File: config.mk
export PLATFORM = asap7
export DESIGN_NAME = time_set_rx_flat
export DESIGN_NICKNAME = d
export VERILOG_FILES = /design/src/rtl/time_set_rx_if.sv /design/src/rtl/time_set_rx.sv /design/src/flat_wrapper.sv
export SDC_FILE = /design/constraint.sdc
export NUM_CORES = 1
export LEC_CHECK = 0
export BUFFER_PORTS_ARGS = -buffer_cell BUFx2_ASAP7_75t_R
export CORE_ASPECT_RATIO = 0.7
export CORE_MARGIN = 1
export CORE_UTILIZATION = 57
export CORNER = TC
export CTS_CLUSTER_DIAMETER = 10
export DETAILED_ROUTE_END_ITERATION = 8
export HOLD_SLACK_MARGIN = 10.0
export PLACE_DENSITY = 0.77
export SLEW_MARGIN = 20
export SYNTH_ARGS = -nofsm -noshare
export SYNTH_HDL_FRONTEND = slang
export SYNTH_SLANG_ARGS = --single-unit
File: constraint.sdc
# times in ps, capacitances in fF
create_clock -name clk -period 500 [get_ports clk]
set_clock_uncertainty 15 [all_clocks]
set_input_delay 50 -clock clk [delete_from_list [all_inputs] [get_ports clk]]
set_output_delay 50 -clock clk [all_outputs]
set_load 2 [all_outputs]
File: src/rtl/time_set_rx_if.sv
// Time-set bus: serial line in, validated BCD time and strobes out.
interface time_set_rx_if;
  logic       rxd;
  logic       load;
  logic [2:0] min10;
  logic [3:0] min1;
  logic [2:0] sec10;
  logic [3:0] sec1;
  logic       err;

  modport master (input rxd, output load, min10, min1, sec10, sec1, err);
  modport slave  (output rxd, input load, min10, min1, sec10, sec1, err);
endinterface

File: src/rtl/time_set_rx.sv
// Serial time-set receiver: UART 8N1 front end plus an "MM:SS<CR>" parser
// that presents validated BCD digits with one-cycle load/err strobes.
module time_set_rx #(
  parameter int CLK_HZ = 50_000_000,
  parameter int BAUD   = 115200
) (
  input logic          clk,
  input logic          rst_n,
  time_set_rx_if.master bus
);

  localparam int DIV = (CLK_HZ + BAUD / 2) / BAUD;
  localparam int CW  = $clog2(DIV + 1);
  localparam logic [CW-1:0] HALF = CW'(DIV / 2);
  localparam logic [CW-1:0] FULL = CW'(DIV - 1);
  localparam logic [CW-1:0] ONE  = CW'(1);

  typedef enum logic [2:0] {IDLE, START, DATA, STOP, WAITHI} rx_state_t;
  typedef enum logic [2:0] {P_M10, P_M1, P_COL, P_S10, P_S1, P_CR} p_state_t;

  logic       sync1, rxs, rxs_d;
  rx_state_t  rx_state;
  logic [CW-1:0] baud_cnt;
  logic [2:0] bit_cnt;
  logic [7:0] shreg;
  logic       byte_stb, frame_err;

  p_state_t   p_state;
  logic [2:0] sh_m10, sh_s10;
  logic [3:0] sh_m1, sh_s1;
  logic       syn_err, cr_ok;
  logic       is_d05, is_d09;

  // rxs_d lets IDLE react only to a true falling edge, never to a line still low after a break
  always_ff @(posedge clk or negedge rst_n) begin
    if (!rst_n) begin
      sync1 <= 1'b1;
      rxs   <= 1'b1;
      rxs_d <= 1'b1;
    end else begin
      sync1 <= bus.rxd;
      rxs   <= sync1;
      rxs_d <= rxs;
    end
  end

  always_ff @(posedge clk or negedge rst_n) begin
    if (!rst_n) begin
      rx_state  <= IDLE;
      baud_cnt  <= '0;
      bit_cnt   <= '0;
      shreg     <= '0;
      byte_stb  <= 1'b0;
      frame_err <= 1'b0;
    end else begin
      byte_stb  <= 1'b0;
      frame_err <= 1'b0;
      case (rx_state)
        IDLE: if (rxs_d && !rxs) begin
          rx_state <= START;
          baud_cnt <= HALF;
        end
        START: if (baud_cnt != '0) baud_cnt <= baud_cnt - ONE;
          else if (rxs) rx_state <= IDLE;
          else begin
            rx_state <= DATA;
            baud_cnt <= FULL;
            bit_cnt  <= '0;
          end
        DATA: if (baud_cnt != '0) baud_cnt <= baud_cnt - ONE;
          else begin
            shreg    <= {rxs, shreg[7:1]};
            baud_cnt <= FULL;
            bit_cnt  <= bit_cnt + 3'd1;
            if (bit_cnt == 3'd7) rx_state <= STOP;
          end
        STOP: if (baud_cnt != '0) baud_cnt <= baud_cnt - ONE;
          else if (rxs) begin
            byte_stb <= 1'b1;
            rx_state <= IDLE;
          end else begin
            frame_err <= 1'b1;
            rx_state  <= WAITHI;
          end
        WAITHI: if (rxs) rx_state <= IDLE;
        default: rx_state <= IDLE;
      endcase
    end
  end

  assign is_d05 = (shreg >= 8'h30) && (shreg <= 8'h35);
  assign is_d09 = (shreg >= 8'h30) && (shreg <= 8'h39);

  // Decisions are registered in syn_err/cr_ok so each strobe fires one cycle after the byte is judged
  always_ff @(posedge clk or negedge rst_n) begin
    if (!rst_n) begin
      p_state   <= P_M10;
      sh_m10    <= '0;
      sh_m1     <= '0;
      sh_s10    <= '0;
      sh_s1     <= '0;
      syn_err   <= 1'b0;
      cr_ok     <= 1'b0;
      bus.load  <= 1'b0;
      bus.err   <= 1'b0;
      bus.min10 <= '0;
      bus.min1  <= '0;
      bus.sec10 <= '0;
      bus.sec1  <= '0;
    end else begin
      bus.load <= cr_ok;
      bus.err  <= syn_err;
      syn_err  <= 1'b0;
      cr_ok    <= 1'b0;
      if (cr_ok) begin
        bus.min10 <= sh_m10;
        bus.min1  <= sh_m1;
        bus.sec10 <= sh_s10;
        bus.sec1  <= sh_s1;
      end
      if (frame_err) begin
        p_state <= P_M10;
        syn_err <= 1'b1;
        sh_m10  <= '0;
        sh_m1   <= '0;
        sh_s10  <= '0;
        sh_s1   <= '0;
      end else if (byte_stb) begin
        if (p_state == P_M10 && shreg == 8'h0A) begin
          p_state <= P_M10;
        end else if (p_state == P_M10 && is_d05) begin
          sh_m10  <= shreg[2:0];
          p_state <= P_M1;
        end else if (p_state == P_M1 && is_d09) begin
          sh_m1   <= shreg[3:0];
          p_state <= P_COL;
        end else if (p_state == P_COL && shreg == 8'h3A) begin
          p_state <= P_S10;
        end else if (p_state == P_S10 && is_d05) begin
          sh_s10  <= shreg[2:0];
          p_state <= P_S1;
        end else if (p_state == P_S1 && is_d09) begin
          sh_s1   <= shreg[3:0];
          p_state <= P_CR;
        end else if (p_state == P_CR && shreg == 8'h0D) begin
          cr_ok   <= 1'b1;
          p_state <= P_M10;
        end else begin
          syn_err <= 1'b1;
          p_state <= P_M10;
          sh_m10  <= '0;
          sh_m1   <= '0;
          sh_s10  <= '0;
          sh_s1   <= '0;
        end
      end
    end
  end

endmodule

File: src/flat_wrapper.sv
// flat-port wrapper written by rule: the top's interface ports become plain ports
module time_set_rx_flat 
#(
  parameter int CLK_HZ = 50_000_000,
  parameter int BAUD   = 115200
)
  (clk, rst_n, bus_rxd, bus_load, bus_min10, bus_min1, bus_sec10, bus_sec1, bus_err);
  time_set_rx_if bus_i ();
  input logic clk;
  input logic rst_n;
  input wire logic [$bits(bus_i.rxd)-1:0] bus_rxd;
  output wire logic [$bits(bus_i.load)-1:0] bus_load;
  output wire logic [$bits(bus_i.min10)-1:0] bus_min10;
  output wire logic [$bits(bus_i.min1)-1:0] bus_min1;
  output wire logic [$bits(bus_i.sec10)-1:0] bus_sec10;
  output wire logic [$bits(bus_i.sec1)-1:0] bus_sec1;
  output wire logic [$bits(bus_i.err)-1:0] bus_err;
  assign bus_i.rxd = bus_rxd;
  assign bus_load = bus_i.load;
  assign bus_min10 = bus_i.min10;
  assign bus_min1 = bus_i.min1;
  assign bus_sec10 = bus_i.sec10;
  assign bus_sec1 = bus_i.sec1;
  assign bus_err = bus_i.err;
  time_set_rx #(.CLK_HZ(CLK_HZ), .BAUD(BAUD)) u_core (.clk(clk), .rst_n(rst_n), .bus(bus_i));
endmodule
==> impl_metrics.csv, run 1 <==
group,metric,value,unit
run_status,status,"finished, final reports clean",
place,place_congestion,0.533,
clock_network,clockBufferDepth,2,
sta,rsz0062_at_grt,"no",
floorplan,coreArea,83.3,um2
power,max-vdd-ir-drop,3.39,mV
grt,grt_util_m2,20.9,%
critical_path,rr_worst_depth,6,
sta,slew_violations,0,
synthesis,synth_ff_type,"DFFASRHQNx1",
grt,grt_max_degree,38,
power,powerDensity,6600,mW/mm2
clock_network,htree_num_levels,3,
cells_and_area,layout-drive-gt1-share,25.4,%
synthesis,yosys.area.top_type,"DFFASRHQNx1",
cells_and_area,diodes,0,
routing,ant_nets,0,
critical_path,critPathCaptureType,"flip-flop",
clock_network,clk_latency,61,ps
sta,max_freq,2.63,GHz
sta,period_needed,381,ps
clock_network,cts_setup_buffers,0,
synthesis,syn_avg_cell_area,0.144,um2
grt,grt_first_pass_wirelength,1.33,mm
place,dp_hpwl,558,um
critical_path,path_cells,"INVx1, OR4x1, OR3x1, OA211x2, OA211x2, AOI21x1",
sta,min_period_over_period,76.1,%
sta,worst_hold_slack,25.1,ps
grt,grt_use_m4,2.91,%
min_path,worst_hold_path_type,"in -> async",
critical_path,path_buf_inv,1,
synthesis,yosys-top-cells-count,"DFFASRHQNx1 (63), INVx1 (45), OA21x2 (31), NAND2x1 (29), BUFx2 (20)",
sta,setup_viol,0,
place,io_buffers,18,
critical_path,crit_slowest_cell,"DFFASRHQNx1",
critical_path,cpLargestDelayFamily,"compound AO/OA/AOI/OAI gates",
routing,m4_length,88,um
grt,grt_util_all_layers,8.03,%
sta,final_hold_viol_count,0,
sta,tns,0,ps
grt,grt_pass1_vias,2899,
cells_and_area,areaGrowthSynthToFinish,13.3,%
routing,drt_iter0_markers,56,
job,maxCapViolations,0,
synthesis,async_flop_share,100,%
synthesis,synth_seq_cells,63,
critical_path,rrSetupSlack,119,ps
grt,grt.busiest_layer,"M2",
sta,tightest_slew,169,ps
critical_path,crit_fanout,9,
clock_network,clock_sinks,63,
routing,avgRoutedWirePerCell,1.63,um
synthesis,yosysMostFrequentCell,"DFFASRHQNx1",
critical_path,start_kind,"flip-flop",
routing,wl_m3,350,um
synthesis,netlist_area,48.8,um2
cells_and_area,final_nets,420,
critical_path,arrival,408,ps
critical_path,required,527,ps
routing,vias_per_cell,6.83,
clock_network,cts_buffers,9,
floorplan,die_h,9.74,um
critical_path,reg2reg_to,"u_core.sh_m1[1]",
routing,wirelength,776,um
power,total_leakage_power,41.8,nW
routing,m2_length,324,um
synthesis,netlist.area_leader.share,48.9,%
clock_network,clkTransAtPathRegs,20,ps
clock_network,clockRootBuffer,"BUFx4",
synthesis,synthTopCellsByArea,"DFFASRHQNx1 (49%), OA21x2 (6.5%), NAND2x1 (5.2%)",
floorplan,die_x,13.1,um
synthesis,synth_warnings,1,
routing,first_pass_iters,4,
clock_network,cts_tree,"built",
critical_path,critPathMostFrequentCell,"OA211x2",
critical_path,max_stage_delay,84,ps
grt,grt.overflow.total,0,
floorplan,ioPinCount,19,
floorplan,dieArea,127,um2
synthesis,syn_inst,338,
routing,drc,0,
floorplan,rows,28,
routing,via_count,3259,
critical_path,r2r_start,"u_core.frame_err",
grt,grtUsagem3,14.0,%
sta,slew_headroom,47.2,%
synthesis,yosysSeqAreaShare,48.9,%
floorplan,start_util,58.6,%
critical_path,critPathKind,"reg -> reg",
synthesis,synthDistinctLibCells,31,
[state kept, by name, summed over array words and instances (netlist names), 4 cells and up]
name             cells
u_core.baud_cnt      9
u_core.shreg         8
u_core.sh_m1         4
u_core.sh_s1         4
u_core.bus.sec1      4
u_core.bus.min1      4
[worst max path at each step]
stage,cells after the start,endpoint,startpoint
floorplan,6,u_core.baud_cnt[6],u_core.baud_cnt[2]
global placement,7,u_core.baud_cnt[6],u_core.baud_cnt[2]
detailed placement,7,u_core.baud_cnt[6],u_core.baud_cnt[2]
CTS,7,u_core.baud_cnt[6],u_core.baud_cnt[2]
global route,7,u_core.baud_cnt[6],u_core.baud_cnt[2]
finish,6,u_core.sh_m1[1],u_core.frame_err
[cells by family (layout without fill, tap and decap cells)]
logic type	Yosys count	after routing	synth area share, %
AOI/OAI and AO/OA	106	106	23.9
and+or+nand+nor	101	101	19.6
buffers and inverters	66	87	7.20
DFF	63	63	48.9
adders and majority gates	1	1	0.269
other	1	63	0.0896
[per-layer routing]
layer / vias to the layer above / part of all wire [%]
M1: 1253 / -
M2: 1792 / 42
M3: 191 / 45
M4: 23 / 11
M5: 0 / 1.7
M6: 0 / 0
M7: - / 0
[worst min-delay path: stages]
cell,delay [ps]
BUFx2,13
BUFx2,16
BUFx2,16
BUFx2,36
[where the power goes]
part / switching (mW) / leakage [nW] / internal, mW / total, mW
Sequential: 0.0254 / 9.38 / 0.116 / 0.142
Combinational: 0.0641 / 30.3 / 0.0500 / 0.114
Clock: 0.0519 / 2.11 / 0.0575 / 0.109
[final cells by class]
class | count | area, um2
sequential | 63 | 23.9
multi-input combinational | 208 | 21.4
tap | 56 | 1.63
timing repair buffer | 27 | 2.00
fill | 465 | 28.0
inverter | 45 | 1.97
clock buffer | 13 | 1.55
tie | 63 | 2.76
clock inverter | 2 | 0.160
[through the flow]
| stage | setup slack, ps | cells | instance area, um2 | util [%] | power [mW] |
|---|---|---|---|---|---|
| after floorplan | 129 | 400 | 51.5 | - | 0.246 |
| after global placement | 127 | 455 | 53.1 | 63.7 | 0.254 |
| after detailed placement | 122 | 455 | 53.1 | 63.7 | 0.257 |
| after CTS | 124 | 477 | 55.3 | 66.4 | 0.366 |
| after global routing | 108 | 477 | 55.3 | 66.4 | 0.380 |
| final | 119 | 477 | 55.3 | 66.4 | 0.365 |
[layout by cell type (no fill, tap or decap), drive strengths merged, types with 12 or more instances in the layout]
cell / Yosys / final
AO21: 19 / 19
DFFASRHQN: 63 / 63
BUF: 21 / 40
INV: 45 / 47
AND3: 13 / 13
AOI21: 19 / 19
TIEHI: 1 / 63
NAND2: 29 / 29
OA211: 15 / 15
OA21: 31 / 31
OAI21: 12 / 12
NOR2: 13 / 13
[what timing repair did]
action,CTS,global route
hold endpoints to repair,27,0
gates resized for setup,0,0
hold buffers,7,0
No activity file was read; power rests on OpenSTA's default activity.
==> run 2: changes to the inputs <==
Settings changed: CORE_UTILIZATION 57 to 55, PLACE_DENSITY 0.77 to 0.78.
Clock period 500 ps to 330 ps, I/O delays scaled along.
==> impl_metrics.csv, run 2 (synthesis gave the netlist of run 1 again) <==
group,metric,value,unit
clock_network,cts_buffers,9,
critical_path,path_cells,"BUFx3, NAND2x1, OR5x1, OR2x2, AO21x1, OA211x2, AOI21x1",
power,max-vdd-ir-drop,6.98,mV
sta,slew_headroom,62.6,%
floorplan,rows,28,
power,total_power,0.594,mW
routing,wirelength,818,um
place,place_congestion,0.587,
critical_path,r2r_start,"u_core.p_state[2]",
sta,worst_hold_slack,16.0,ps
min_path,worst_hold_path_type,"in -> async",
clock_network,clock_sinks,63,
floorplan,die_x,13.3,um
place,dpl_worst_slack,5.39,ps
cells_and_area,top_regs,"u_core.baud_cnt (9), u_core.shreg (8)",
cells_and_area,layout-drive-gt1-share,31.9,%
clock_network,clkTransAtPathRegs,21,ps
critical_path,crit_fanout,5,
cells_and_area,largest_reg_flops,9,
sta,final_hold_viol_count,0,
sta,rsz0062_at_grt,"no",
floorplan,die_h,9.88,um
sta,setup_slack,4.81,ps
floorplan,start_util,57.5,%
critical_path,arrival,354,ps
grt,grt.overflow.total,0,
routing,ant_nets,0,
critical_path,rr_worst_depth,7,
routing,via_count,3446,
sta,setup_viol,0,
power,powerDensity,10100,mW/mm2
grt,grt_pass1_vias,2949,
routing,drc,0,
run_status,status,"finished, final reports clean",
sta,period_needed,325,ps
cells_and_area,fillerInstances,426,
sta,min_period_over_period,98.5,%
place,io_buffers,18,
cells_and_area,areaGrowthSynthToFinish,20.5,%
floorplan,dieArea,131,um2
sta,tns,0,ps
sta,slew_violations,0,
critical_path,critPathKind,"reg -> reg",
clock_network,clockRootBuffer,"BUFx4",
cells_and_area,diodes,0,
cells_and_area,largest_register,"u_core.baud_cnt",
critical_path,crit_slowest_cell,"DFFASRHQNx1",
clock_network,clockBufferDepth,2,
grt,grt_util_all_layers,7.99,%
clock_network,htree_num_levels,3,
sta,tightest_slew,120,ps
critical_path,critPathCaptureType,"flip-flop",
critical_path,reg2reg_to,"u_core.sh_m10[1]",
floorplan,coreArea,84.9,um2
clock_network,clk_latency,62,ps
power,total_leakage_power,48.9,nW
place,dp_hpwl,607,um
floorplan,ioPinCount,19,
critical_path,max_stage_delay,70,ps
routing,avgRoutedWirePerCell,1.59,um
routing,first_pass_iters,3,
cells_and_area,final_cell_mix,"DFFASRHQNx1 (63), TIEHIx1 (63), INVx1 (44)",
critical_path,start_kind,"flip-flop",
grt,grt_max_degree,35,
routing,vias_per_cell,6.70,
critical_path,required,359,ps
cells_and_area,final_nets,456,
routing,drt_iter0_markers,96,
grt,grt_first_pass_wirelength,1.35,mm
sta,max_freq,3.08,GHz
clock_network,cts_tree,"built",
critical_path,rrSetupSlack,5,ps
job,maxCapViolations,0,
## run 2: cell types whose count changed in the layout (fill, tap and decap cells not counted), sizes merged
cell / change
BUF: +36
INV: +1
## run 2: critical path, delay by kind of cell (launching register included)
family | cells | cell delay (ps)
simple gates | 3 | 96
buf+inv | 1 | 29
flops | 1 | 70
compound gates | 3 | 95
## run 2: timing repair
item | 4_1_cts | 5_1_grt
hold endpoints to repair | 30 | 0
hold buffers | 9 | 0
resized for setup | 0 | 1
setup endpoints to repair | 0 | 13
setup buffers | 0 | 4
## run 2: power by group
group	internal [mW]	total [mW]	switching, mW
Combinational	0.0941	0.209	0.115
Clock	0.0986	0.182	0.0835
Sequential	0.176	0.203	0.0275
Total	0.369	0.594	0.226
## run 2: worst max-delay path by stage
| stage | start | to | slack [ps] |
|---|---|---|---|
| after floorplan | u_core.baud_cnt[2] | u_core.baud_cnt[6] | -41 |
| after global placement | u_core.shreg[1] | u_core.sh_s10[0] | 8 |
| after detailed placement | u_core.shreg[1] | u_core.sh_s10[2] | 5 |
| after CTS | u_core.shreg[1] | u_core.sh_s1[3] | 3 |
| after global routing | u_core.p_state[2] | u_core.sh_s1[3] | 0.8 |
| final | u_core.p_state[2] | u_core.sh_m10[1] | 5 |
## run 2: layout make-up
type | count | area (um2) | area share [%]
tie cells | 63 | 2.76 | 4.69
clock buffers | 13 | 1.68 | 2.85
inverters | 45 | 2.01 | 3.42
repair buffers | 63 | 5.18 | 8.80
multi-input cells | 208 | 21.4 | 36.4
clock inverters | 3 | 0.262 | 0.446
well taps | 56 | 1.63 | 2.78
flip-flops and latches | 63 | 23.9 | 40.6
## run 2: per-stage QoR
step | std cells | util [%] | instance area (um2)
2_1_floorplan | 400 | - | 51.7
3_3_place_gp | 485 | 65.7 | 55.8
3_5_place_dp | 485 | 65.7 | 55.8
4_1_cts | 510 | 68.8 | 58.4
5_1_grt | 514 | 69.3 | 58.8
6_report | 514 | 69.3 | 58.8
## run 2: routing by layer
metal | vias to the layer above | global-route usage (%) | wire length, um | share of wire [%]
M7 | - | 0 | 0 | 0
M6 | 0 | 0 | 0 | 0
M5 | 0 | 2.18 | 15 | 1.8
M4 | 20 | 3.97 | 94 | 11
M3 | 211 | 14.0 | 376 | 46
M2 | 1889 | 19.5 | 332 | 41
M1 | 1326 | - | - | -
==> run 3: changes to the inputs <==
Settings changed: CORE_UTILIZATION 55 to 57, CTS_BUF_LIST set to BUFx4_ASAP7_75t_R, PLACE_DENSITY 0.78 to 0.8.
==> impl_metrics.csv, run 3 (synthesis gave the netlist of run 1 again) <==
group,metric,value,unit
sta,min_period_over_period,98.6,%
sta,tightest_slew,110,ps
grt,grtUsagem3,15.3,%
cells_and_area,final_nets,457,
power,total_power,0.556,mW
clock_network,htree_num_levels,3,
routing,vias_per_cell,6.83,
clock_network,cts_tree,"built",
critical_path,crit_fanout,8,
clock_network,clk_latency,61,ps
critical_path,rr_worst_depth,6,
job,maxCapViolations,0,
critical_path,arrival,355,ps
grt,grt.overflow.total,0,
floorplan,start_util,58.6,%
sta,period_needed,326,ps
grt,grt_util_m2,22.7,%
floorplan,dieArea,127,um2
clock_network,clkTransAtPathRegs,21,ps
cells_and_area,top_regs,"u_core.baud_cnt (9), u_core.shreg (8)",
power,total_leakage_power,48.2,nW
sta,final_hold_viol_count,0,
clock_network,clockBufferDepth,2,
clock_network,clockRootBuffer,"BUFx4",
floorplan,die_h,9.74,um
sta,setup_viol,0,
routing,via_count,3517,
sta,rsz0062_at_grt,"no",
cells_and_area,largest_register,"u_core.baud_cnt",
critical_path,critPathCaptureType,"flip-flop",
grt,grt_use_m4,2.85,%
cells_and_area,fin_cells,515,
place,dp.cells,486,
critical_path,required,359,ps
grt,grt_pass1_vias,3153,
critical_path,rrSetupSlack,4,ps
cells_and_area,largest_reg_flops,9,
floorplan,rows,28,
cells_and_area,final_cell_mix,"DFFASRHQNx1 (63), TIEHIx1 (63), INVx1 (44)",
cells_and_area,diodes,0,
critical_path,startpoint,"u_core.p_state[2]",
sta,slew_violations,0,
power,max-vdd-ir-drop,5.12,mV
routing,first_pass_iters,5,
cells_and_area,stdcell_area,58.4,um2
floorplan,ioPinCount,19,
clock_network,clock_sinks,63,
routing,avgRoutedWirePerCell,1.63,um
critical_path,reg2reg_to,"u_core.sh_s1[3]",
clock_network,cts_buffers,9,
cells_and_area,layout-drive-gt1-share,32.0,%
min_path,worst_hold_path_type,"in -> async",
run_status,status,"finished, final reports clean",
routing,wirelength,842,um
place,dp_hpwl,624,um
floorplan,die_x,13.1,um
grt,grt.busiest_layer,"M2",
sta,worst_hold_slack,18.1,ps
sta,tns,0,ps
power,powerDensity,9530,mW/mm2
grt,grt_first_pass_wirelength,1.45,mm
routing,drt_iter0_markers,80,
sta,max_freq,3.07,GHz
cells_and_area,areaGrowthSynthToFinish,19.6,%
critical_path,start_kind,"flip-flop",
sta,slew_headroom,65.6,%
grt,grt_util_all_layers,8.68,%
routing,drc,0,
place,place_congestion,0.548,
place,placed_area,55.9,um2
place,io_buffers,18,
critical_path,r2r_start,"u_core.p_state[2]",
critical_path,critPathKind,"reg -> reg",
grt,grt_max_degree,37,
floorplan,coreArea,83.3,um2
routing,ant_nets,0,
==> run 3: cell count changes in the layout (fill, tap and decap cells not counted), sizes merged <==
cell  delta
BUF      -3
INV      +4
==> run 3: final cells by class <==
cell class,count,area (um2)
fillers,424,24.9
repair buffers,64,5.26
clock inverters,7,0.481
clock buffers,9,0.919
flip-flops and latches,63,23.9
well taps,56,1.63
inverters,45,2.01
multi-input cells,208,21.4
tie cells,63,2.76
==> run 3: worst max path at each step <==
stage                     cells past startpoint            endpoint  slack [ps]
after global routing                          6     u_core.sh_s1[3]         0.1
after global placement                        7    u_core.sh_s10[1]          10
final                                         6     u_core.sh_s1[3]           4
after detailed placement                      7    u_core.sh_s10[0]           8
after floorplan                               6  u_core.baud_cnt[6]         -41
after CTS                                     7     u_core.sh_s1[3]           4
==> run 3: critical path: stages (launching register included) <==
cell and delay, ps:
DFFASRHQNx1 76, OR2x2 31, OR5x1 52, OA33x2 43, OA211x2 55, OAI21x1 14, OA21x2 23
==> run 3: where the power goes <==
part	internal, mW	switching (mW)
logic	0.0970	0.119
clock network	0.0562	0.0832
registers	0.176	0.0252
total	0.329	0.227
==> run 3: through the flow <==
step | utilization (%) | worst slack, ps
after floorplan | - | -41.4
after global placement | 67.1 | 9.74
after detailed placement | 67.1 | 8.14
after CTS | 69.6 | 4.15
final | 70.1 | 4.49
after global routing | 70.1 | 0.115
==> run 3: repair_timing <==
item | in CTS | in global routing
hold buffers | 9 | 0
hold endpoints to repair | 28 | 0
resized for setup | 0 | 1
endpoints found under the setup margin | 0 | 8
setup buffers | 0 | 4
==> run 3: routing by layer <==
| metal | vias to the layer above | wire, um |
|---|---|---|
| M7 | - | 0 |
| M4 | 19 | 106 |
| M6 | 0 | 0 |
| M2 | 1928 | 329 |
| M3 | 242 | 391 |
| M1 | 1328 | - |
| M5 | 0 | 13 |
